The PDK used here is ASAP7 with modified .lib files: the timing, capacitance and power values were changed, while the .lef, .gds and wire RC files are unchanged. All results below are for the modified .lib, and differ from what the original PDK gives.

File: config.mk
export PLATFORM = asap7
export DESIGN_NAME = adc_sample_scheduler
export DESIGN_NICKNAME = d
export VERILOG_FILES = /design/src/rtl/adc_sample_scheduler.sv
export SDC_FILE = /design/constraint.sdc
export NUM_CORES = 1
export LEC_CHECK = 0
export BUFFER_PORTS_ARGS = -buffer_cell BUFx2_ASAP7_75t_R
export CORE_AREA = 0.5 0.5 9 9.2
export CORNER = TC
export CTS_BUF_LIST = BUFx4_ASAP7_75t_R BUFx8_ASAP7_75t_R
export CTS_CLUSTER_DIAMETER = 10
export DETAILED_ROUTE_END_ITERATION = 10
export DIE_AREA = 0 0 9.5 9.7
export MAX_ROUTING_LAYER = M5
export PLACE_DENSITY = 0.76
export SLEW_MARGIN = 25
export SYNTH_ARGS = -nofsm -noshare
export SYNTH_HDL_FRONTEND = slang
export SYNTH_SLANG_ARGS = --single-unit
export TC_NLDM_LIB_FILES = /design/modified/asap7sc7p5t_AO_RVT_TT_nldm_211120.lib /design/modified/asap7sc7p5t_INVBUF_RVT_TT_nldm_220122.lib /design/modified/asap7sc7p5t_OA_RVT_TT_nldm_211120.lib /design/modified/asap7sc7p5t_SIMPLE_RVT_TT_nldm_211120.lib /design/modified/asap7sc7p5t_SEQ_RVT_TT_nldm_220123.lib
File: constraint.sdc
# times in ps, capacitances in fF
create_clock -name clk -period 450 [get_ports clk]
set_clock_uncertainty 5 [all_clocks]
set_input_delay 90 -clock clk [delete_from_list [all_inputs] [get_ports clk]]
set_output_delay 90 -clock clk [all_outputs]
set_load 5 [all_outputs]
File: src/rtl/adc_sample_scheduler.sv
// Round-robin scheduler sharing one serial ADC between NUM_CH requesters.
// Each grant drives the analog mux, waits for it to settle, starts a
// conversion, waits for done (or timeout) and hands the result back.
//
// state   | meaning
// --------+-----------------------------------------------------------
// IDLE    | no conversion in flight; arbitrate pending requests
// SETTLE  | mux_sel driven, counting down the analog settling time
// START   | issue one-cycle conv_start, arm the timeout counter
// WAIT    | waiting for conv_done or timeout expiry
// DELIVER | return result to requester if it is still asking
module adc_sample_scheduler #(
    parameter int NUM_CH         = 4,
    parameter int ADC_WIDTH      = 12,
    parameter int SETTLE_CYCLES  = 16,
    parameter int TIMEOUT_CYCLES = 1024,
    localparam int CH_W          = $clog2(NUM_CH)
) (
    input  logic                 clk,
    input  logic                 rst_n,
    input  logic [NUM_CH-1:0]    req,
    output logic [NUM_CH-1:0]    ack,
    output logic [ADC_WIDTH-1:0] result,
    output logic [CH_W-1:0]      result_ch,
    output logic                 err,
    output logic [CH_W-1:0]      mux_sel,
    output logic                 conv_start,
    input  logic                 conv_done,
    input  logic [ADC_WIDTH-1:0] conv_data,
    output logic                 busy
);

    localparam int SET_W = (SETTLE_CYCLES > 1) ? $clog2(SETTLE_CYCLES) : 1;
    localparam int TO_W  = $clog2(TIMEOUT_CYCLES);

    typedef enum logic [2:0] {
        IDLE    = 3'd0,
        SETTLE  = 3'd1,
        START   = 3'd2,
        WAIT    = 3'd3,
        DELIVER = 3'd4
    } state_t;

    state_t               state, state_nxt;
    logic [CH_W-1:0]      cur_ch, cur_ch_nxt;
    logic [CH_W-1:0]      rr_ptr, rr_nxt;
    logic [SET_W-1:0]     settle_cnt, settle_nxt;
    logic [TO_W-1:0]      timeout_cnt, timeout_nxt;
    logic [ADC_WIDTH-1:0] data_q, data_nxt;
    logic                 tout_q, tout_nxt;

    logic [NUM_CH-1:0]    ack_nxt;
    logic [ADC_WIDTH-1:0] result_nxt;
    logic [CH_W-1:0]      result_ch_nxt;
    logic                 err_nxt;
    logic [CH_W-1:0]      mux_sel_nxt;
    logic                 conv_start_nxt;
    logic                 busy_nxt;

    logic                 pick_found;
    logic [CH_W-1:0]      pick_ch;
    logic [CH_W-1:0]      cand;

    // Round-robin pick: first asserted request at or after rr_ptr, wrapping
    always_comb begin
        pick_found = 1'b0;
        pick_ch    = rr_ptr;
        cand       = '0;
        for (int i = 0; i < NUM_CH; i++) begin
            cand = CH_W'((int'(rr_ptr) + i) % NUM_CH);
            if (!pick_found && req[cand]) begin
                pick_found = 1'b1;
                pick_ch    = cand;
            end
        end
    end

    // State register plus all registered outputs and datapath
    always_ff @(posedge clk or negedge rst_n) begin
        if (!rst_n) begin
            state       <= IDLE;
            cur_ch      <= '0;
            rr_ptr      <= '0;
            settle_cnt  <= '0;
            timeout_cnt <= '0;
            data_q      <= '0;
            tout_q      <= 1'b0;
            ack         <= '0;
            result      <= '0;
            result_ch   <= '0;
            err         <= 1'b0;
            mux_sel     <= '0;
            conv_start  <= 1'b0;
            busy        <= 1'b0;
        end else begin
            state       <= state_nxt;
            cur_ch      <= cur_ch_nxt;
            rr_ptr      <= rr_nxt;
            settle_cnt  <= settle_nxt;
            timeout_cnt <= timeout_nxt;
            data_q      <= data_nxt;
            tout_q      <= tout_nxt;
            ack         <= ack_nxt;
            result      <= result_nxt;
            result_ch   <= result_ch_nxt;
            err         <= err_nxt;
            mux_sel     <= mux_sel_nxt;
            conv_start  <= conv_start_nxt;
            busy        <= busy_nxt;
        end
    end

    // Next-state and counter/capture logic
    always_comb begin
        state_nxt   = state;
        cur_ch_nxt  = cur_ch;
        rr_nxt      = rr_ptr;
        settle_nxt  = settle_cnt;
        timeout_nxt = timeout_cnt;
        data_nxt    = data_q;
        tout_nxt    = tout_q;
        case (state)
            IDLE: begin
                if (pick_found) begin
                    cur_ch_nxt = pick_ch;
                    settle_nxt = SET_W'(SETTLE_CYCLES - 1);
                    state_nxt  = SETTLE;
                end
            end
            SETTLE: begin
                if (settle_cnt == '0) begin
                    state_nxt = START;
                end else begin
                    settle_nxt = settle_cnt - SET_W'(1);
                end
            end
            START: begin
                timeout_nxt = TO_W'(TIMEOUT_CYCLES - 1);
                state_nxt   = WAIT;
            end
            WAIT: begin
                // A done strobe landing on the last timeout cycle still counts
                if (conv_done) begin
                    data_nxt  = conv_data;
                    tout_nxt  = 1'b0;
                    state_nxt = DELIVER;
                end else if (timeout_cnt == '0) begin
                    data_nxt  = '0;
                    tout_nxt  = 1'b1;
                    state_nxt = DELIVER;
                end else begin
                    timeout_nxt = timeout_cnt - TO_W'(1);
                end
            end
            DELIVER: begin
                rr_nxt    = (cur_ch == CH_W'(NUM_CH - 1)) ? '0 : cur_ch + CH_W'(1);
                state_nxt = IDLE;
            end
            default: state_nxt = IDLE;
        endcase
    end

    // Next values of the registered outputs
    always_comb begin
        mux_sel_nxt    = mux_sel;
        conv_start_nxt = (state == START);
        ack_nxt        = '0;
        result_nxt     = '0;
        result_ch_nxt  = '0;
        err_nxt        = 1'b0;
        busy_nxt       = (state_nxt != IDLE);
        if (state == IDLE && pick_found) begin
            mux_sel_nxt = pick_ch;
        end
        // A requester that withdrew gets nothing; the result is dropped
        if (state == DELIVER && req[cur_ch]) begin
            ack_nxt       = NUM_CH'(1) << cur_ch;
            result_nxt    = data_q;
            result_ch_nxt = cur_ch;
            err_nxt       = tout_q;
        end
    end

endmodule

File: asap7_excerpts/config.mk
# Excerpt of asap7/config.mk
# The design's config.mk overrides what is set with ?=.
export DONT_USE_CELLS          = *x1p*_ASAP7* *xp*_ASAP7*
export DONT_USE_CELLS          += SDF* ICG*
export PLACE_DENSITY ?= 0.60
export MIN_ROUTING_LAYER       ?= M2
export MIN_CLK_ROUTING_LAYER   ?= M4
export MAX_ROUTING_LAYER       ?= M7
File: asap7_excerpts/tech.lef
# Excerpt of asap7/lef/asap7_tech_1x_201209.lef
LAYER M1
  TYPE ROUTING ;
  DIRECTION VERTICAL ;
  PITCH 0.036 ;
  WIDTH 0.018 ;
END M1
LAYER M2
  TYPE ROUTING ;
  DIRECTION HORIZONTAL ;
  WIDTH 0.018 ;
  PITCH 0.045 0.036 ;
END M2
LAYER M3
  TYPE ROUTING ;
  DIRECTION VERTICAL ;
  PITCH 0.036 ;
  WIDTH 0.018 ;
END M3
LAYER M4
  TYPE ROUTING ;
  DIRECTION HORIZONTAL ;
  PITCH 0.048 ;
  WIDTH 0.024 ;
END M4
LAYER M5
  TYPE ROUTING ;
  DIRECTION VERTICAL ;
  PITCH 0.048 ;
  WIDTH 0.024 ;
END M5
LAYER M6
  TYPE ROUTING ;
  DIRECTION HORIZONTAL ;
  PITCH 0.064 ;
  WIDTH 0.032 ;
END M6
LAYER M7
  TYPE ROUTING ;
  DIRECTION VERTICAL ;
  PITCH 0.064 ;
  WIDTH 0.032 ;
  TYPE ROUTING ;
  DIRECTION VERTICAL ;
END M7
# Excerpt of asap7/lef/asap7sc7p5t_28_R_1x_220121a.lef
SITE asap7sc7p5t
  CLASS CORE ;
  SIZE 0.054 BY 0.270 ;
END asap7sc7p5t
File: asap7_excerpts/setRC.tcl
# Excerpt of asap7/setRC.tcl
# Resistance in kohm and capacitance in fF, per um of wire. Final timing uses extracted values instead.
set_layer_rc -layer M2 -resistance 4.62311E-02 -capacitance 1.84542E-01
set_layer_rc -layer M3 -resistance 3.63251E-02 -capacitance 1.53955E-01
set_layer_rc -layer M4 -resistance 2.03083E-02 -capacitance 1.89434E-01
set_layer_rc -layer M5 -resistance 1.93005E-02 -capacitance 1.71593E-01
set_layer_rc -layer M6 -resistance 1.18619E-02 -capacitance 1.76146E-01
set_layer_rc -layer M7 -resistance 1.25311E-02 -capacitance 1.47030E-01
set_wire_rc -signal -resistance 3.23151E-02 -capacitance 1.73323E-01
set_wire_rc -clock -resistance 5.13971E-02 -capacitance 1.44549E-01
File: asap7_excerpts/modified/cells.lib
/* modified .lib: these are not the original PDK's values */
/* An excerpt, not the whole library; the values are the modified ones that the flow read. Cells:
   for some kinds of gate, the type with the most instances after synthesis of run 1. It also covers
   part of the worst setup path after layout of run 1. Some of that path's arcs have their delay
   table, with only the index points near the path's slews and loads. The other tables are samples,
   cut to their first index points. Units and nominal conditions, the same in each file, are given
   once. Other cells, attributes and tables are omitted. */
/* /design/modified/asap7sc7p5t_AO_RVT_TT_nldm_211120.lib (modified) */
library (asap7sc7p5t_AO_RVT_TT_nldm_211120) {
  delay_model : table_lookup;
  capacitive_load_unit (1,ff);
  leakage_power_unit : "1pW";
  time_unit : "1ps";
  voltage_unit : "1V";
  nom_voltage : 0.7;
  lu_table_template (delay_template_7x7_x1) {
    variable_1 : input_net_transition;
    variable_2 : total_output_net_capacitance;
  }
  cell (AO32x1_ASAP7_75t_R) {
    area : 0.11664;
    leakage_power () {
      value : 260.496;
    }
    pin (Y) {
      direction : output;
      function : "(A1 * A2 * A3) + (B1 * B2)";
      timing () {
        related_pin : "A1";
        timing_sense : positive_unate;
        timing_type : combinational;
        cell_rise (delay_template_7x7_x1) {
          index_1 ("5, 10, 20");
          index_2 ("0.72, 1.44");
          values ( \
            "15.8675, 18.4992", \
            "16.7948, 19.465", \
            "18.9948, 21.6579" \
          );
        }
      }
    }
    pin (A1) {
      direction : input;
      capacitance : 0.602879;
      rise_capacitance : 0.598213;
      fall_capacitance : 0.602879;
    }
    pin (A2) {
      direction : input;
      capacitance : 0.500246;
      rise_capacitance : 0.500246;
      fall_capacitance : 0.495818;
    }
    pin (A3) {
      direction : input;
      capacitance : 0.558392;
      rise_capacitance : 0.558392;
      fall_capacitance : 0.553261;
    }
    pin (B1) {
      direction : input;
      capacitance : 0.531661;
      rise_capacitance : 0.531661;
      fall_capacitance : 0.531644;
    }
    pin (B2) {
      direction : input;
      capacitance : 0.48136;
      rise_capacitance : 0.48136;
      fall_capacitance : 0.474569;
    }
  }
}
/* /design/modified/asap7sc7p5t_INVBUF_RVT_TT_nldm_220122.lib (modified) */
library (asap7sc7p5t_INVBUF_RVT_TT_nldm_211120) {
  lu_table_template (delay_template_7x7_x1) {
    variable_1 : input_net_transition;
    variable_2 : total_output_net_capacitance;
  }
  power_lut_template (power_template_7x7_x1) {
    variable_1 : input_transition_time;
    variable_2 : total_output_net_capacitance;
  }
  cell (BUFx2_ASAP7_75t_R) {
    area : 0.0729;
    leakage_power () {
      value : 200.546;
    }
    pin (Y) {
      direction : output;
      function : "A";
      timing () {
        related_pin : "A";
        timing_sense : positive_unate;
        timing_type : combinational;
        cell_rise (delay_template_7x7_x1) {
          index_1 ("5, 10");
          index_2 ("1.44, 2.88, 5.76");
          values ( \
            "10.969, 13.1166, 16.9866", \
            "12.1204, 14.2229, 18.1638" \
          );
        }
      }
    }
    pin (A) {
      direction : input;
      capacitance : 0.65182;
      rise_capacitance : 0.65182;
      fall_capacitance : 0.651761;
    }
  }
  cell (INVx1_ASAP7_75t_R) {
    area : 0.04374;
    leakage_power () {
      value : 72.1339;
    }
    pin (Y) {
      direction : output;
      function : "!A";
      timing () {
        related_pin : "A";
        timing_sense : negative_unate;
        timing_type : combinational;
        cell_rise (delay_template_7x7_x1) {
          index_1 ("5, 10, 20");
          index_2 ("0.72, 1.44");
          values ( \
            "5.59479, 7.97141", \
            "7.04648, 9.40888", \
            "9.39049, 12.3676" \
          );
        }
      }
      internal_power () {
        related_pin : "A";
        rise_power (power_template_7x7_x1) {
          index_1 ("5, 10");
          index_2 ("0.72, 1.44, 2.88");
          values ( \
            "0.106987, 0.109786, 0.111677", \
            "0.102289, 0.104929, 0.105738" \
          );
        }
      }
    }
    pin (A) {
      direction : input;
      capacitance : 0.619928;
      rise_capacitance : 0.619928;
      fall_capacitance : 0.619647;
    }
  }
}
/* /design/modified/asap7sc7p5t_OA_RVT_TT_nldm_211120.lib (modified) */
library (asap7sc7p5t_OA_RVT_TT_nldm_211120) {
  lu_table_template (delay_template_7x7_x1) {
    variable_1 : input_net_transition;
    variable_2 : total_output_net_capacitance;
  }
  cell (OA21x2_ASAP7_75t_R) {
    area : 0.10206;
    leakage_power () {
      value : 250.729;
    }
    pin (Y) {
      direction : output;
      function : "(A1 * B) + (A2 * B)";
    }
    pin (A1) {
      direction : input;
      capacitance : 0.515856;
      rise_capacitance : 0.508845;
      fall_capacitance : 0.515856;
    }
    pin (A2) {
      direction : input;
      capacitance : 0.543949;
      rise_capacitance : 0.543049;
      fall_capacitance : 0.543949;
    }
    pin (B) {
      direction : input;
      capacitance : 0.532568;
      rise_capacitance : 0.532568;
      fall_capacitance : 0.525553;
    }
  }
  cell (OAI21x1_ASAP7_75t_R) {
    area : 0.11664;
    pin (Y) {
      direction : output;
      function : "(!A1 * !A2) + (!B)";
      timing () {
        related_pin : "A2";
        timing_sense : negative_unate;
        timing_type : combinational;
        cell_rise (delay_template_7x7_x1) {
          index_1 ("10, 20, 40");
          index_2 ("0.72, 1.44, 2.88");
          values ( \
            "9.35272, 11.6279, 16.1466", \
            "11.3266, 13.767, 18.2849", \
            "14.2167, 17.1295, 22.3266" \
          );
        }
      }
    }
    pin (A1) {
      direction : input;
      capacitance : 1.03453;
      rise_capacitance : 1.03453;
      fall_capacitance : 1.02026;
    }
    pin (A2) {
      direction : input;
      capacitance : 0.885822;
      rise_capacitance : 0.885822;
      fall_capacitance : 0.885752;
    }
    pin (B) {
      direction : input;
      capacitance : 1.16314;
      rise_capacitance : 1.16115;
      fall_capacitance : 1.16314;
    }
  }
}
/* /design/modified/asap7sc7p5t_SIMPLE_RVT_TT_nldm_211120.lib (modified) */
library (asap7sc7p5t_SIMPLE_RVT_TT_nldm_211120) {
  lu_table_template (delay_template_7x7_x1) {
    variable_1 : input_net_transition;
    variable_2 : total_output_net_capacitance;
  }
  power_lut_template (power_template_7x7_x1) {
    variable_1 : input_transition_time;
    variable_2 : total_output_net_capacitance;
  }
  cell (AND4x1_ASAP7_75t_R) {
    area : 0.10206;
    leakage_power () {
      value : 135.428;
    }
    pin (Y) {
      direction : output;
      function : "(A * B * C * D)";
      timing () {
        related_pin : "D";
        timing_sense : positive_unate;
        timing_type : combinational;
        cell_rise (delay_template_7x7_x1) {
          index_1 ("40, 80, 160");
          index_2 ("5.76, 11.52, 23.04");
          values ( \
            "59.334, 82.9491, 129.403", \
            "63.7712, 87.553, 134.052", \
            "70.1821, 94.106, 140.933" \
          );
        }
        cell_fall (delay_template_7x7_x1) {
          index_1 ("20, 40, 80, 160");
          index_2 ("0.72, 1.44");
          values ( \
            "21.8473, 24.6186", \
            "27.8992, 30.7796", \
            "36.0607, 39.1064", \
            "47.1176, 50.4563" \
          );
        }
      }
    }
    pin (A) {
      direction : input;
      capacitance : 0.761114;
      rise_capacitance : 0.759633;
      fall_capacitance : 0.761114;
    }
    pin (B) {
      direction : input;
      capacitance : 0.707227;
      rise_capacitance : 0.707227;
      fall_capacitance : 0.692696;
    }
    pin (C) {
      direction : input;
      capacitance : 0.703109;
      rise_capacitance : 0.703109;
      fall_capacitance : 0.686195;
    }
    pin (D) {
      direction : input;
      capacitance : 0.726757;
      rise_capacitance : 0.726757;
      fall_capacitance : 0.710147;
    }
  }
  cell (AND5x2_ASAP7_75t_R) {
    area : 0.2916;
    pin (Y) {
      direction : output;
      function : "(A * B * C * D * E)";
      timing () {
        related_pin : "E";
        timing_sense : positive_unate;
        timing_type : combinational;
        cell_rise (delay_template_7x7_x1) {
          index_1 ("80, 160");
          index_2 ("5.76, 11.52");
          values ( \
            "61.3472, 74.8677", \
            "67.3225, 81.0392" \
          );
        }
      }
    }
    pin (A) {
      direction : input;
      capacitance : 1.27669;
      rise_capacitance : 1.2692;
      fall_capacitance : 1.27669;
    }
    pin (B) {
      direction : input;
      capacitance : 1.21468;
      rise_capacitance : 1.21468;
      fall_capacitance : 1.17098;
    }
    pin (C) {
      direction : input;
      capacitance : 1.25161;
      rise_capacitance : 1.25161;
      fall_capacitance : 1.20707;
    }
    pin (D) {
      direction : input;
      capacitance : 1.21295;
      rise_capacitance : 1.21295;
      fall_capacitance : 1.16055;
    }
    pin (E) {
      direction : input;
      capacitance : 1.19672;
      rise_capacitance : 1.19672;
      fall_capacitance : 1.14637;
    }
  }
  cell (NAND2x1_ASAP7_75t_R) {
    area : 0.08748;
    leakage_power () {
      value : 173.347;
    }
    pin (Y) {
      direction : output;
      function : "(!A) + (!B)";
      timing () {
        related_pin : "A";
        timing_sense : negative_unate;
        timing_type : combinational;
        cell_rise (delay_template_7x7_x1) {
          index_1 ("5, 10, 20");
          index_2 ("0.72, 1.44, 2.88");
          values ( \
            "7.1602, 9.2055, 13.1947", \
            "8.34382, 10.4563, 14.4322", \
            "10.868, 12.9406, 16.9658" \
          );
        }
      }
    }
    pin (A) {
      direction : input;
      capacitance : 1.12881;
      rise_capacitance : 1.12881;
      fall_capacitance : 1.08753;
    }
    pin (B) {
      direction : input;
      capacitance : 1.12898;
      rise_capacitance : 1.12728;
      fall_capacitance : 1.12898;
    }
  }
  cell (NOR2x1_ASAP7_75t_R) {
    area : 0.08748;
    leakage_power () {
      value : 163.305;
    }
    pin (Y) {
      direction : output;
      function : "(!A * !B)";
      timing () {
        related_pin : "A";
        timing_sense : negative_unate;
        timing_type : combinational;
        cell_rise (delay_template_7x7_x1) {
          index_1 ("5, 10, 20");
          index_2 ("0.72, 1.44");
          values ( \
            "6.64724, 8.65669", \
            "7.72415, 9.74946", \
            "9.43397, 11.6876" \
          );
        }
      }
      internal_power () {
        related_pin : "B";
        rise_power (power_template_7x7_x1) {
          index_1 ("5, 10");
          index_2 ("0.72, 1.44, 2.88");
          values ( \
            "0.205273, 0.209296, 0.212187", \
            "0.198765, 0.204955, 0.206672" \
          );
        }
      }
    }
    pin (A) {
      direction : input;
      capacitance : 1.08147;
      rise_capacitance : 1.04084;
      fall_capacitance : 1.08147;
    }
    pin (B) {
      direction : input;
      capacitance : 1.09855;
      rise_capacitance : 1.09855;
      fall_capacitance : 1.09589;
    }
  }
  cell (OR3x1_ASAP7_75t_R) {
    area : 0.08748;
    leakage_power () {
      value : 173.864;
    }
    pin (Y) {
      direction : output;
      function : "(A) + (B) + (C)";
      timing () {
        related_pin : "A";
        timing_sense : positive_unate;
        timing_type : combinational;
        cell_rise (delay_template_7x7_x1) {
          index_1 ("5, 10, 20");
          index_2 ("0.72, 1.44");
          values ( \
            "9.97853, 12.2737", \
            "11.2353, 13.5262", \
            "13.3915, 15.688" \
          );
        }
      }
    }
    pin (A) {
      direction : input;
      capacitance : 0.632915;
      rise_capacitance : 0.632915;
      fall_capacitance : 0.630671;
    }
    pin (B) {
      direction : input;
      capacitance : 0.591776;
      rise_capacitance : 0.579665;
      fall_capacitance : 0.591776;
    }
    pin (C) {
      direction : input;
      capacitance : 0.592082;
      rise_capacitance : 0.578841;
      fall_capacitance : 0.592082;
    }
  }
  cell (TIEHIx1_ASAP7_75t_R) {
    area : 0.04374;
    leakage_power () {
      value : 1.53446;
    }
    pin (H) {
      direction : output;
      function : "1";
    }
  }
  cell (XOR2x2_ASAP7_75t_R) {
    area : 0.16038;
    leakage_power () {
      value : 457.053;
    }
    pin (Y) {
      direction : output;
      function : "(A * !B) + (!A * B)";
      timing () {
        related_pin : "A";
        timing_sense : positive_unate;
        timing_type : combinational;
        when : "!B";
        cell_rise (delay_template_7x7_x1) {
          index_1 ("5, 10, 20");
          index_2 ("1.44, 2.88, 5.76");
          values ( \
            "27.1009, 31.697, 39.5741", \
            "28.5201, 33.1131, 40.9901", \
            "31.1516, 35.7232, 43.5727" \
          );
        }
      }
    }
    pin (A) {
      direction : input;
      capacitance : 0.819545;
      rise_capacitance : 0.746841;
      fall_capacitance : 0.819545;
    }
    pin (B) {
      direction : input;
      capacitance : 0.865108;
      rise_capacitance : 0.865108;
      fall_capacitance : 0.85826;
    }
  }
}
/* /design/modified/asap7sc7p5t_SEQ_RVT_TT_nldm_220123.lib (modified) */
library (asap7sc7p5t_SEQ_RVT_TT_nldm_220123) {
  lu_table_template (delay_template_7x7) {
    variable_1 : input_net_transition;
    variable_2 : total_output_net_capacitance;
  }
  power_lut_template (passive_power_template_7x1) {
    variable_1 : input_transition_time;
  }
  cell (DFFASRHQNx1_ASAP7_75t_R) {
    area : 0.37908;
    leakage_power () {
      value : 565.568;
    }
    pin (QN) {
      direction : output;
      function : "IQN";
      timing () {
        related_pin : "CLK";
        timing_sense : non_unate;
        timing_type : rising_edge;
        cell_rise (delay_template_7x7) {
          index_1 ("20, 40");
          index_2 ("2.88, 5.76, 11.52");
          values ( \
            "86.2155, 103.562, 133.45", \
            "93.0716, 110.423, 140.281" \
          );
        }
      }
    }
    pin (CLK) {
      direction : input;
      capacitance : 0.532334;
      rise_capacitance : 0.532334;
      fall_capacitance : 0.53026;
      internal_power () {
        when : "(!D * !RESETN * !SETN * !QN)";
        rise_power (passive_power_template_7x1) {
          index_1 ("5, 10, 20");
          values ( \
            "0.154868, 0.153183, 0.150352" \
          );
        }
      }
    }
    pin (D) {
      direction : input;
      capacitance : 0.645931;
      rise_capacitance : 0.645931;
      fall_capacitance : 0.642568;
    }
    pin (RESETN) {
      direction : input;
      capacitance : 0.850758;
      rise_capacitance : 0.850758;
      fall_capacitance : 0.847923;
    }
    pin (SETN) {
      direction : input;
      capacitance : 1.24137;
      rise_capacitance : 1.23883;
      fall_capacitance : 1.24137;
    }
    ff (IQN,IQNN) {
      clear : "!SETN";
      clocked_on : "CLK";
      next_state : "!D";
      preset : "!RESETN";
    }
  }
}
The following results are with the modified .lib, not the original.
### Use of the excerpt's cells after synthesis of run 1

Cells by type:

| cell type | number | area of all instances (µm²) |
|---|---|---|
| INVx1 | 56 | 2.449 |
| DFFASRHQNx1 | 55 | 20.849 |
| NOR2x1 | 23 | 2.012 |
| NAND2x1 | 13 | 1.137 |
| AO32x1 | 12 | 1.400 |
| OR3x1 | 12 | 1.050 |
| AND4x1 | 11 | 1.123 |
| BUFx2 | 11 | 0.802 |
| OA21x2 | 8 | 0.816 |
| OAI21x1 | 7 | 0.816 |
| AND5x2 | 1 | 0.292 |
| XOR2x2 | 1 | 0.160 |
| TIEHIx1 | 1 | 0.044 |
| types not in the excerpt (13) | 48 | 4.957 |
| total | 259 | 37.908 |

### Cell delays on the worst setup path of the routed design of run 1

With extracted wires. A load is pins plus wire; the timer also models wire resistance, so a delay can differ from the table's value at that load.

| launch | value |
|---|---|
| path kind | register to register |
| launch clock arrival | 38.9 ps |

Arc by arc:

| cell type | timing arc | edges | wire delay to the input (ps) | slew at the input (ps) | fanout | load capacitance (fF) | cell delay (ps) | arrival at the output (ps) |
|---|---|---|---|---|---|---|---|---|
| DFFASRHQNx1 | CLK to QN | rise to rise | 0.0 | 21.9 | 6 | 4.28 | 95.2 | 134.1 |
| AND4x1 | D to Y | rise to rise | 0.2 | 64.8 | 9 | 8.62 | 73.3 | 207.6 |
| AND5x2 | E to Y | rise to rise | 0.5 | 87.6 | 6 | 5.75 | 61.6 | 269.7 |
| OAI21x1 | A2 to Y | rise to fall | 0.7 | 37.5 | 8 | 6.56 | 25.7 | 296.1 |
| AND4x1 | D to Y | fall to fall | 0.6 | 42.3 | 1 | 1.03 | 29.6 | 326.3 |
| OAI21x1 | A2 to Y | fall to rise | 0.1 | 11.9 | 1 | 0.68 | 9.6 | 336.0 |

| at the end point | value |
|---|---|
| data arrival time | 336.0 ps |
| required time | 464.7 ps |
| slack | 128.7 ps |

The following results are with the modified .lib, not the original.
==> results of run 1 <==
registers in the layout, indices dropped and copies added, names as in the netlist:
register and count:
result_ch 2, state 3, err 1, busy 1, settle_cnt 4, rr_ptr 2, ack 4, timeout_cnt 10
data_q 12, tout_q 1, conv_start 1, result 12, mux_sel 2
synthesized netlist by cell type (all sizes together):
library cell,number
AOI221,1
OR3,12
OA21,8
AO21,10
XOR2,1
DFFASRHQN,55
OR4,7
TIEHI,1
AOI21,4
AOI22,3
AND2,7
OA211,3
NAND2,13
OR2,2
INV,56
AND4,11
OAI21,7
NOR2,23
AND3,8
AO32,12
BUF,12
AOI211,1
AND5,2
through the flow:
step	total power [mW]	instance area (µm²)	worst slack, ps
5_1_grt	0.355	45.4	120
3_3_place_gp	0.266	44.4	130
3_5_place_dp	0.268	44.4	125
4_1_cts	0.341	45.4	130
6_report	0.340	45.4	129
2_1_floorplan	0.246	40.3	163
worst max-delay path, stage by stage (launching register included):
cell and delay (ps):
DFFASRHQNx1_ASAP7_75t_R 95, AND4x1_ASAP7_75t_R 73, AND5x2_ASAP7_75t_R 62, OAI21x1_ASAP7_75t_R 26, AND4x1_ASAP7_75t_R 30, OAI21x1_ASAP7_75t_R 10
power by group:
part | switching (mW) | leakage (nW) | internal [mW]
registers | 0.0388 | 17.8 | 0.0938
logic | 0.0829 | 30.8 | 0.0515
clock network | 0.0559 | 1.45 | 0.0171
total | 0.178 | 50.1 | 0.162
logic make-up (layout without fill, tap and decap cells):
logic type                after synthesis  after routing  synth area share, %
DFF                                    55             55                 55.0
buffers and inverters                  68            107                 8.88
other                                   1             55                0.115
AOI/OAI and AO/OA                      49             49                 14.7
xor gates and xnor gates                1              1                0.423
and+or+nand+nor                        85             85                 20.9
layout by cell type (no fill, tap or decap), types with 2 or more instances in the layout:
| cell | n |
|---|---|
| AO21x1_ASAP7_75t_R | 9 |
| OR4x1_ASAP7_75t_R | 7 |
| OR3x1_ASAP7_75t_R | 12 |
| AO32x1_ASAP7_75t_R | 12 |
| OAI21x1_ASAP7_75t_R | 7 |
| AND4x1_ASAP7_75t_R | 11 |
| TIEHIx1_ASAP7_75t_R | 55 |
| AND2x2_ASAP7_75t_R | 7 |
| INVx1_ASAP7_75t_R | 56 |
| NAND2x1_ASAP7_75t_R | 13 |
| BUFx4_ASAP7_75t_R | 5 |
| OA211x2_ASAP7_75t_R | 3 |
| DFFASRHQNx1_ASAP7_75t_R | 55 |
| AND3x1_ASAP7_75t_R | 8 |
| BUFx3_ASAP7_75t_R | 2 |
| NOR2x1_ASAP7_75t_R | 23 |
| AOI22x1_ASAP7_75t_R | 3 |
| OR2x2_ASAP7_75t_R | 2 |
| AOI21x1_ASAP7_75t_R | 4 |
| BUFx2_ASAP7_75t_R | 41 |
| OA21x2_ASAP7_75t_R | 8 |
final timing paths:
| check | cells after the start | start | to | slack, ps |
|---|---|---|---|---|
| worst min-delay path | 1 | rst_n | timeout_cnt[5] | 50 |
| min in group clk | 2 | conv_data[3] | data_q[3] | 51 |
| worst max register to register | 5 | timeout_cnt[0] | timeout_cnt[3] | 129 |
| max in group asynchronous | 1 | rst_n | data_q[10] | 333 |
| worst max-delay path | 5 | timeout_cnt[0] | timeout_cnt[3] | 129 |
| worst min register to register | 1 | timeout_cnt[7] | timeout_cnt[7] | 57 |
layer usage:
layer | track usage (%) | share of wire [%] | vias up
M4 | 2.08 | 8.3 | 25
M7 | - | 0 | -
M2 | 18.6 | 36 | 1322
M5 | 2.38 | 2.8 | 0
M1 | - | - | 980
M6 | - | 0 | 0
M3 | 17.2 | 53 | 121
final cells by class:
cell class              count  area, µm²  share of cell area, %
clock buffers               5      0.510                   1.12
clock inverters             3      0.539                   1.19
well taps                  64       1.87                   4.11
multi-input cells         135       13.6                   30.0
inverters                  56       2.45                   5.39
repair buffers             43       3.16                   6.96
flip-flops and latches     55       20.8                   45.9
tie cells                  55       2.41                   5.30
==> results.txt, run 1 <==
The flow ran to the end, and the final reports show no timing, DRC or antenna violations. The post-route core utilization came out at 62.4%. The starting DRC count in detailed routing came out at 37. The total number of vias came out at 2448. The first detailed-routing pass ran for 3 iterations. The global-route wire length before repair is 999 µm. The growth of design area from synthesis to finish came out at 19.8%.

For this configuration, the core starts out at a cell density of 52.1%. The number of design rule violations left after detail routing came out at 0. STA classifies the critical path endpoint as a register. The sum of net half-perimeters after detailed placement came out at 422 µm. Counting every sink on the clock net gives 55. The number of antenna-violating nets in the routed design came out at 0. The fill cell total of the finished layout is 401. The final critical path takes up 71.4% of the cycle. TritonCTS built the clock tree. In the final design database the tool counted 370 nets. The H-tree generated during clock tree synthesis spans 2 levels. Sequential elements use 55.0% of the synthesized area.

The critical path in this run is classified as reg -> reg. Power spread over the standard cell area amounts to 7490 mW/mm². By area the synthesized netlist is led by DFFASRHQNx1_ASAP7_75t_R (55%), INVx1_ASAP7_75t_R (6.5%), NOR2x1_ASAP7_75t_R (5.3%). The number of global-route vias before repair came to 2401. The routed design uses 48 µm of M4 wire. The worst pin sits at a relative slew slack of 40.4%. The analysis attributes to cell leakage a power of 50.1 nW. The distinct cell type count after synthesis came out at 26. The minimum clock period came out at 321 ps. The area share of the largest cell type after synthesis is 55.0%. The overall routed net length is 575 µm. Wire segments on M3 add up to 303 µm in the final route. The number of gates resized after cts is 0.

The routed via count divided by cell count is 5.88. The yosys synthesis warning count is 1. The routed wirelength normalized by instance count is 1.38 µm. The max-slew violation count came to 0.

The post-route M2 wirelength came out at 206 µm. In the final timing run, aggregate negative setup slack is 0 ps. At the end of routability-driven placement, the weighted congestion stood at 0.533. The slew of the pin with the lowest slew margin came out at 191 ps. The clock latency of the later-clocked register in the worst-skew pair is 40 ps.

The placeable core region is 72.8 µm². Max-cap violations in this run came to 0. The floorplan step defined a die boundary enclosing 92.2 µm². Across every metal layer, demand over resource in global routing totals 10.7%. The number of rows created at floorplan came out at 32. DFFASRHQNx1_ASAP7_75t_R takes more of the synthesized area than any other cell. The count of boundary I/O pins is 42.

In this run the tool buffered the top-level ports with 41 buffer cells. Derived from the worst setup path, the maximum achievable clock frequency is 3110 MHz. The number of hold buffers added after cts is 0. The number of buffers created by CTS is 5. The library cell used as clock root buffer is BUFx4_ASAP7_75t_R. The maximum resistive drop on vdd is 2.38 mV. Setup repair after global routing left no endpoint under its margin. Counting flops and latches in the post-synthesis netlist gives 55. The die boundary height is 9.70 µm.

In the final layout, the share of cells above drive strength 1 is 21.0%. The required time reported for the critical path endpoint came out at 465 ps. After clock tree synthesis, the clock-pin slew on the worst setup and hold paths is 22 ps. The antenna cell count is 0. The cell count after synthesis came out at 259. Summed over all layers, the global routing overflow is 0. The average cell area after synthesis is 0.146 µm². The tightest hold path in the finished design has a slack of 50.1 ps. The type of the most critical hold path is in -> async. The post-synthesis instance area came out at 37.9 µm².

The data arrival at the endpoint of the critical path came out at 336 ps. The biggest fanout along the worst timing path came out at 9. The die outline width came out at 9.50 µm. The count of final setup violators came out at 0. The hold violation count in the final report came out at 0. STA classifies the critical path startpoint as a register. The number of standard cells in the layout, taps in and fillers out is 416. Post-CTS timing repair inserted 0 buffers for setup. The number of buffers on the longest clock path is 2.

The pin count of the biggest net entering global routing is 56. The count of placed standard cells including taps came out at 408.
(Power assumes the default switching activity.)
==> inputs of run 2 (changes only) <==
Clock period 450 ps to 336 ps, I/O delays scaled along.
The following results are with the modified .lib, not the original.
==> results.txt, run 2 (same netlist as run 1, synthesis figures left out) <==
The power per cell area is 10000 mW/mm² (+34%). The die outline width was 9.50 µm (unchanged). The internal power summed over all cells is 221 µW (+36%). The combinational share of power is 42.4% (+2.9 points). The hold violation count in the final report is 0 (unchanged). The pin count of the biggest net entering global routing is 56 (unchanged). The number of input and output port buffers inserted is 41 (unchanged). The tree is rooted in a BUFx4_ASAP7_75t_R.

The final net count came out at 376 (+1.6%). The switching portion of total power is 52.0% (-0.27 points). The slew of the pin with the lowest slew margin came out at 182 ps (-9.11 ps).

The count of final setup violators came out at 0 (unchanged). The post-route worst setup slack is 48.9 ps (-79.8 ps). In this run the worst hold path is classified as in -> reg. The fraction of layout instances using a drive strength above 1 is 22.3% (+1.3 points). The M4 wirelength from detailed routing is 51 µm (+6.3%). The power spent charging and discharging nets came out at 239 µW (+34%). The global-route wire length before repair was 1000 µm (+0.30%). The worst setup path is launched from a register.

The number of buffers on the longest clock path is 2 (unchanged). The area of the die is 92.2 µm² (unchanged). The max-slew violation count came out at 0 (unchanged). Along the worst hold path, the cell count comes to 2. The number of max-cap violations came out at 0 (unchanged).

The total M3 wirelength after detailed routing came out at 305 µm (+0.66%). The first-pass iteration count of the detailed router is 4 (+1). The signal on the critical path passes through AND4x1 > AND5x2 > OAI21x1 > AND4x1 > OAI21x1. The die boundary height is 9.70 µm (unchanged). The growth of design area from synthesis to finish is 21.2%. The worst setup path is of the reg -> reg kind. The deepest level of the CTS H-tree is 2 (unchanged). The largest individual stage delay along the critical path comes from the cell DFFASRHQNx1_ASAP7_75t_R. The remaining global-route overflow came out at 0 (unchanged). The largest registers in the layout are data_q x12, result x12, timeout_cnt x10. The worst setup path is captured at a register. The flow ran to the end, and the final reports show no timing, DRC or antenna violations. The sum of net half-perimeters after detailed placement is 416 µm (-1.6%). The number of design rule violations left after detail routing is 0 (unchanged).

The total number of vias is 2487 (+1.6%). In this run the most critical hold path is launched from conv_data[2]. The path with the worst hold slack has its endpoint at data_q[2]. The upper clock frequency limit came out at 3480 MHz (+12%). The library cells used most frequently in the layout, excluding fill and tap cells, are INVx1_ASAP7_75t_R (56), DFFASRHQNx1_ASAP7_75t_R (55), TIEHIx1_ASAP7_75t_R (55).

The overall routed net length came out at 580 µm (+0.87%). The clock latency of the later-clocked register in the worst-skew pair came to 40 ps (about the same). The biggest fanout along the worst timing path is 8 (-1). The all-layer global routing usage is 10.9% (+0.20 points). The number of rows created at floorplan is 32 (unchanged). The post-placement setup slack is 45.8 ps (-79.1 ps).

The minimum setup slack among reg-to-reg paths is 49 ps (-80 ps). The required time reported for the critical path endpoint is 352 ps (-113 ps). The maximum resistive drop on vdd came to 2.92 mV (+23%). The post-route M2 wirelength is 206 µm (unchanged). The final weighted congestion of routability-driven global placement came out at 0.550 (+3.0%). The placeable core region is 72.8 µm² (unchanged). The fill cell total of the finished layout came to 409 (+2.0%).

The fraction of power consumed by sequential logic is 36.6% (-2.4 points). The share of total power in the clock network came out at 21.1% (-0.4 points). The number of antenna-violating nets in the routed design is 0 (unchanged). The TritonCTS clock tree is done. The worst-case headroom to the max-slew limit was 43.2% (+2.8 points).

The routed via count divided by cell count came to 5.89 (+0.15%). The count of boundary I/O pins came out at 42 (unchanged). The minimum clock period is 287 ps (-34.2 ps). The initial cell density of the core is 52.1% (unchanged). Setup repair after global routing left no endpoint under its margin. The routed wirelength normalized by instance count came out at 1.37 µm (-0.56%). The number of buffers created by CTS is 5 (unchanged). The antenna cell count came out at 0 (unchanged). The data arrival at the endpoint of the critical path is 303 ps (-33 ps).

The starting DRC count in detailed routing came out at 59 (+59%). The clock-pin transition on the worst setup and hold timing paths was 23 ps (about the same). The depth of the worst register-to-register path came out at 5 (unchanged). The final critical-path share of the clock period came to 85.4% (+14 points). The CTS sink count came out at 55 (unchanged). In this run the critical register-to-register path is captured at timeout_cnt[3]. The number of hold buffers added after cts came out at 0 (unchanged).

The leakage power came out at 51.6 nW (+3.1%). The maximum single-stage delay on the critical path is 96 ps (about the same). The commonest non-fill, non-tap cell in the layout is INVx1_ASAP7_75t_R.

The final setup TNS is 0 ps (unchanged). The buffer count from post-CTS setup fixing is 0 (unchanged). The startpoint of the lowest-slack register-to-register path is timeout_cnt[0]. The number of gates resized after cts came out at 0 (unchanged). The number of global-route vias before repair is 2361 (-1.7%).
[run 2: cell types whose count changed in the layout (fill, tap and decap cells not counted), sizes merged]
cell and change:
BUF +6
[run 2: metrics by stage]
stage | util, % | area (µm²) | hold slack (ps) | total power, mW | instances
2_1_floorplan | - | 40.3 | 36.2 | 0.329 | 313
3_3_place_gp | 61.7 | 44.9 | 59.8 | 0.361 | 414
3_5_place_dp | 61.7 | 44.9 | 59.1 | 0.363 | 414
4_1_cts | 63.1 | 46.0 | 27.4 | 0.461 | 422
5_1_grt | 63.1 | 46.0 | 26.8 | 0.480 | 422
6_report | 63.1 | 46.0 | 28.2 | 0.460 | 422
[run 2: layout make-up]
cell class                 count  area [µm²]  area share, %
timing repair buffer          49        3.69           8.03
tie                           55        2.41           5.23
clock buffer                   5       0.510           1.11
sequential                    55        20.8           45.4
clock inverter                 3       0.539           1.17
multi-input combinational    135        13.6           29.7
inverter                      56        2.45           5.33
tap                           64        1.87           4.06
[run 2: worst max-delay path: cells and delay by family, from the launching register on]
kind / cells / cell delay [ps]
AOI/OAI and AO/OA: 2 / 36
and+or+nand+nor: 3 / 129
DFF: 1 / 96
[run 2: power by group through the flow]
stage,clock [mW],sequential (mW),combinational [mW]
detailed placement,0,0.170,0.193
global route,0.103,0.171,0.206
global placement,0,0.170,0.191
floorplan,0,0.171,0.159
CTS,0.0992,0.168,0.194
finish,0.0968,0.168,0.195
[run 2: layer usage]
layer | track usage [%] | vias up | part of all wire (%)
M1 | - | 992 | -
M2 | 18.9 | 1344 | 36
M3 | 17.3 | 126 | 53
M4 | 2.39 | 25 | 8.8
M5 | 2.47 | 0 | 2.9
M6 | - | 0 | 0
M7 | - | - | 0
[run 2: worst max-delay path by stage]
| stage | from | endpoint | depth (start not counted) |
|---|---|---|---|
| 3_5_place_dp | timeout_cnt[0] | timeout_cnt[3] | 5 |
| 4_1_cts | timeout_cnt[0] | busy | 5 |
| 3_3_place_gp | timeout_cnt[0] | timeout_cnt[3] | 5 |
| 2_1_floorplan | timeout_cnt[0] | timeout_cnt[3] | 6 |
| 6_report | timeout_cnt[0] | timeout_cnt[3] | 5 |
| 5_1_grt | timeout_cnt[0] | timeout_cnt[3] | 5 |
==> inputs of run 3 (changes only) <==
==> constraint.sdc (replaced) <==
# times in ps, capacitances in fF
create_clock -name clk -period 336 [get_ports clk]
set_clock_uncertainty 5 [all_clocks]
set_input_delay 16.8 -clock clk [delete_from_list [all_inputs] [get_ports clk]]
set_output_delay 16.8 -clock clk [all_outputs]
set_load 5 [all_outputs]
The following results are with the modified .lib, not the original.
==> results.txt, run 3 (same netlist as run 1, synthesis figures left out) <==
The run finished with clean final reports. The total number of vias is 2717 (+9.2%). The post-placement setup slack came out at 45.8 ps (unchanged). The number of antenna-violating nets in the routed design is 0 (unchanged). The count of final setup violators is 0 (unchanged). The placeable core region came to 72.8 µm² (unchanged). The count of placed standard cells including taps came to 414 (unchanged). The combinational share of power came out at 45.4% (+3.0 points). The M4 wirelength from detailed routing came out at 58 µm (+14%).

The critical path capture point type is a register. The cell area after placement came out at 44.9 µm² (unchanged). The upper clock frequency limit is 3380 MHz (-3.1%). The sum of net half-perimeters after detailed placement was 416 µm (unchanged).

The number of rows created at floorplan is 32 (unchanged). The clock-pin transition on the worst setup and hold timing paths is 22 ps (about the same). CTS placed an instance of BUFx4_ASAP7_75t_R at the clock tree root.

The total M3 wirelength after detailed routing came out at 341 µm (+12%). The final setup TNS is 0 ps (unchanged). The final design instance area without fill was 49.2 µm² (+7.1%).

The hold violation count in the final report is 0 (unchanged). The final critical-path share of the clock period came out at 88.1% (+2.7 points). The number of global-route vias before repair came out at 2611 (+11%). The depth of the worst register-to-register path came out at 5 (unchanged). The biggest fanout along the worst timing path was 13 (+5). The global-route wire length before repair is 1110 µm (+10%). The final weighted congestion of routability-driven global placement came out at 0.550 (unchanged). The fraction of layout instances using a drive strength above 1 came out at 31.0% (+8.7 points).

The CTS sink count was 55 (unchanged). The routed via count divided by cell count came out at 5.82 (-1.3%). The die boundary height is 9.70 µm (unchanged). Leaving out fill and tap cells, the most frequent cells in the layout are BUFx2_ASAP7_75t_R (86), INVx1_ASAP7_75t_R (56), DFFASRHQNx1_ASAP7_75t_R (55), TIEHIx1_ASAP7_75t_R (55), NOR2x1_ASAP7_75t_R (23). The overall routed net length came out at 635 µm (+9.5%). The all-layer global routing usage is 12.0% (+1.1 points).

The die outline width is 9.50 µm (unchanged). The antenna cell count came out at 0 (unchanged). The critical path is of the reg -> reg type.

The minimum setup slack among reg-to-reg paths is 40 ps (-9 ps). The highest-delay cell along the critical path is DFFASRHQNx1_ASAP7_75t_R. The slew of the pin with the lowest slew margin came out at 120 ps (-61.9 ps). The power per cell area came out at 9860 mW/mm² (-1.5%). The number of input and output port buffers inserted is 41 (unchanged).

The minimum clock period came to 296 ps (+9.11 ps). The clock latency of the later-clocked register in the worst-skew pair is 40 ps (about the same). Leaving out fill and tap cells, the most frequent cell in the layout is BUFx2_ASAP7_75t_R. The routed wirelength normalized by instance count is 1.36 µm (-1.1%). The worst-case headroom to the max-slew limit came out at 62.6% (+19 points). From synthesis to final layout, the design area changed by 29.9%. The remaining global-route overflow was 0 (unchanged). The number of standard cells in the layout, taps in and fillers out came out at 467 (+11%). The number of buffers created by CTS came to 5 (unchanged). The number of max-cap violations came out at 0 (unchanged).

The initial cell density of the core came to 52.1% (unchanged). The maximum resistive drop on vdd came out at 2.94 mV (+0.75%). The post-route M2 wirelength is 217 µm (+5.3%). The pin count of the biggest net entering global routing is 39 (-30%). The startpoint of the most critical hold path is req[1]. The count of boundary I/O pins was 42 (unchanged). The area of the die came to 92.2 µm² (unchanged). The final net count came out at 421 (+12%). The number of design rule violations left after detail routing is 0 (unchanged).

The leakage power came out at 56.3 nW (+9.1%). The first-pass iteration count of the detailed router is 4 (unchanged). The critical path goes through AND2x2 > AND5x2 > OAI21x1 > AO32x1 > BUFx2. The max-slew violation count was 0 (unchanged). The fraction of power consumed by sequential logic was 34.7% (-1.9 points). In the final layout, the registers with the most flip-flops are data_q x12, result x12, timeout_cnt x10. The internal power summed over all cells is 235 µW (+6.5%).

Setup repair after global routing left no endpoint under its margin. The startpoint of the lowest-slack register-to-register path is timeout_cnt[4]. The endpoint identified for the worst register-to-register timing path is data_q[4]. The post-route worst setup slack is 39.8 ps (-9.11 ps). The share of total power in the clock network is 19.9% (-1.2 points). For hold timing, the worst endpoint is mux_sel[1]. The power spent charging and discharging nets is 250 µW (+4.6%). The starting DRC count in detailed routing is 64 (+8.5%). The required time reported for the critical path endpoint is 351 ps (about the same).

The buffer count from post-CTS setup fixing is 0 (unchanged). The cell depth of the worst hold path is 4 (+2). The deepest level of the CTS H-tree is 2 (unchanged). The maximum single-stage delay on the critical path is 100 ps (+3 ps). The number of buffers on the longest clock path came out at 2 (unchanged). The type of element launching the critical path is a register. The data arrival at the endpoint of the critical path is 311 ps (+8 ps). TritonCTS built the clock tree. The switching portion of total power is 51.5% (-0.45 points). The tightest min-delay check is of the in -> reg type.
run 3: how the worst max path moves through the flow:
| stage | startpoint | end |
|---|---|---|
| finish | timeout_cnt[4] | data_q[4] |
| detailed placement | timeout_cnt[0] | timeout_cnt[3] |
| global route | timeout_cnt[4] | data_q[4] |
| floorplan | timeout_cnt[0] | timeout_cnt[3] |
| CTS | timeout_cnt[4] | data_q[11] |
| global placement | timeout_cnt[0] | timeout_cnt[3] |
run 3: what timing repair did:
| action | in CTS | in global routing |
|---|---|---|
| hold endpoints to repair | 69 | 0 |
| resized for setup | 0 | 0 |
| hold buffers | 45 | 0 |
run 3: per-stage QoR:
step	power [mW]	hold slack (ps)	util, %
after floorplan	0.329	-14.2	-
after detailed placement	0.363	25.3	61.7
after global routing	0.506	1.92	67.6
final	0.485	2.91	67.6
after CTS	0.483	1.56	67.6
after global placement	0.361	25.3	61.7
run 3: worst max-delay path: cells and delay by family (launching register included):
kind	cells	cell delay [ps]
flip-flops	1	100
AND/OR/NAND/NOR	2	87
AO/OA/AOI/OAI	2	69
buffers and inverters	1	12
run 3: layout make-up:
type,count,area [µm²]
Multi-Input combinational cell,135,13.6
Sequential cell,55,20.8
Tie cell,55,2.41
Timing Repair Buffer,94,6.97
Fill cell,387,23.5
Inverter,56,2.45
Clock inverter,3,0.539
Clock buffer,5,0.510
Tap cell,64,1.87
run 3: per-layer routing:
metal / track usage (%) / up-vias / share of wire [%]
M7: - / - / 0
M6: - / 0 / 0
M5: 2.38 / 0 / 2.7
M4: 2.62 / 27 / 9.1
M3: 19.8 / 159 / 54
M2: 20.2 / 1449 / 34
M1: - / 1082 / -
run 3: power groups by stage:
stage	sequential (mW)	combinational, mW	clock [mW]
6_report	0.168	0.220	0.0968
5_1_grt	0.171	0.232	0.103
4_1_cts	0.168	0.216	0.0992
3_5_place_dp	0.170	0.193	0
3_3_place_gp	0.170	0.191	0
2_1_floorplan	0.171	0.159	0
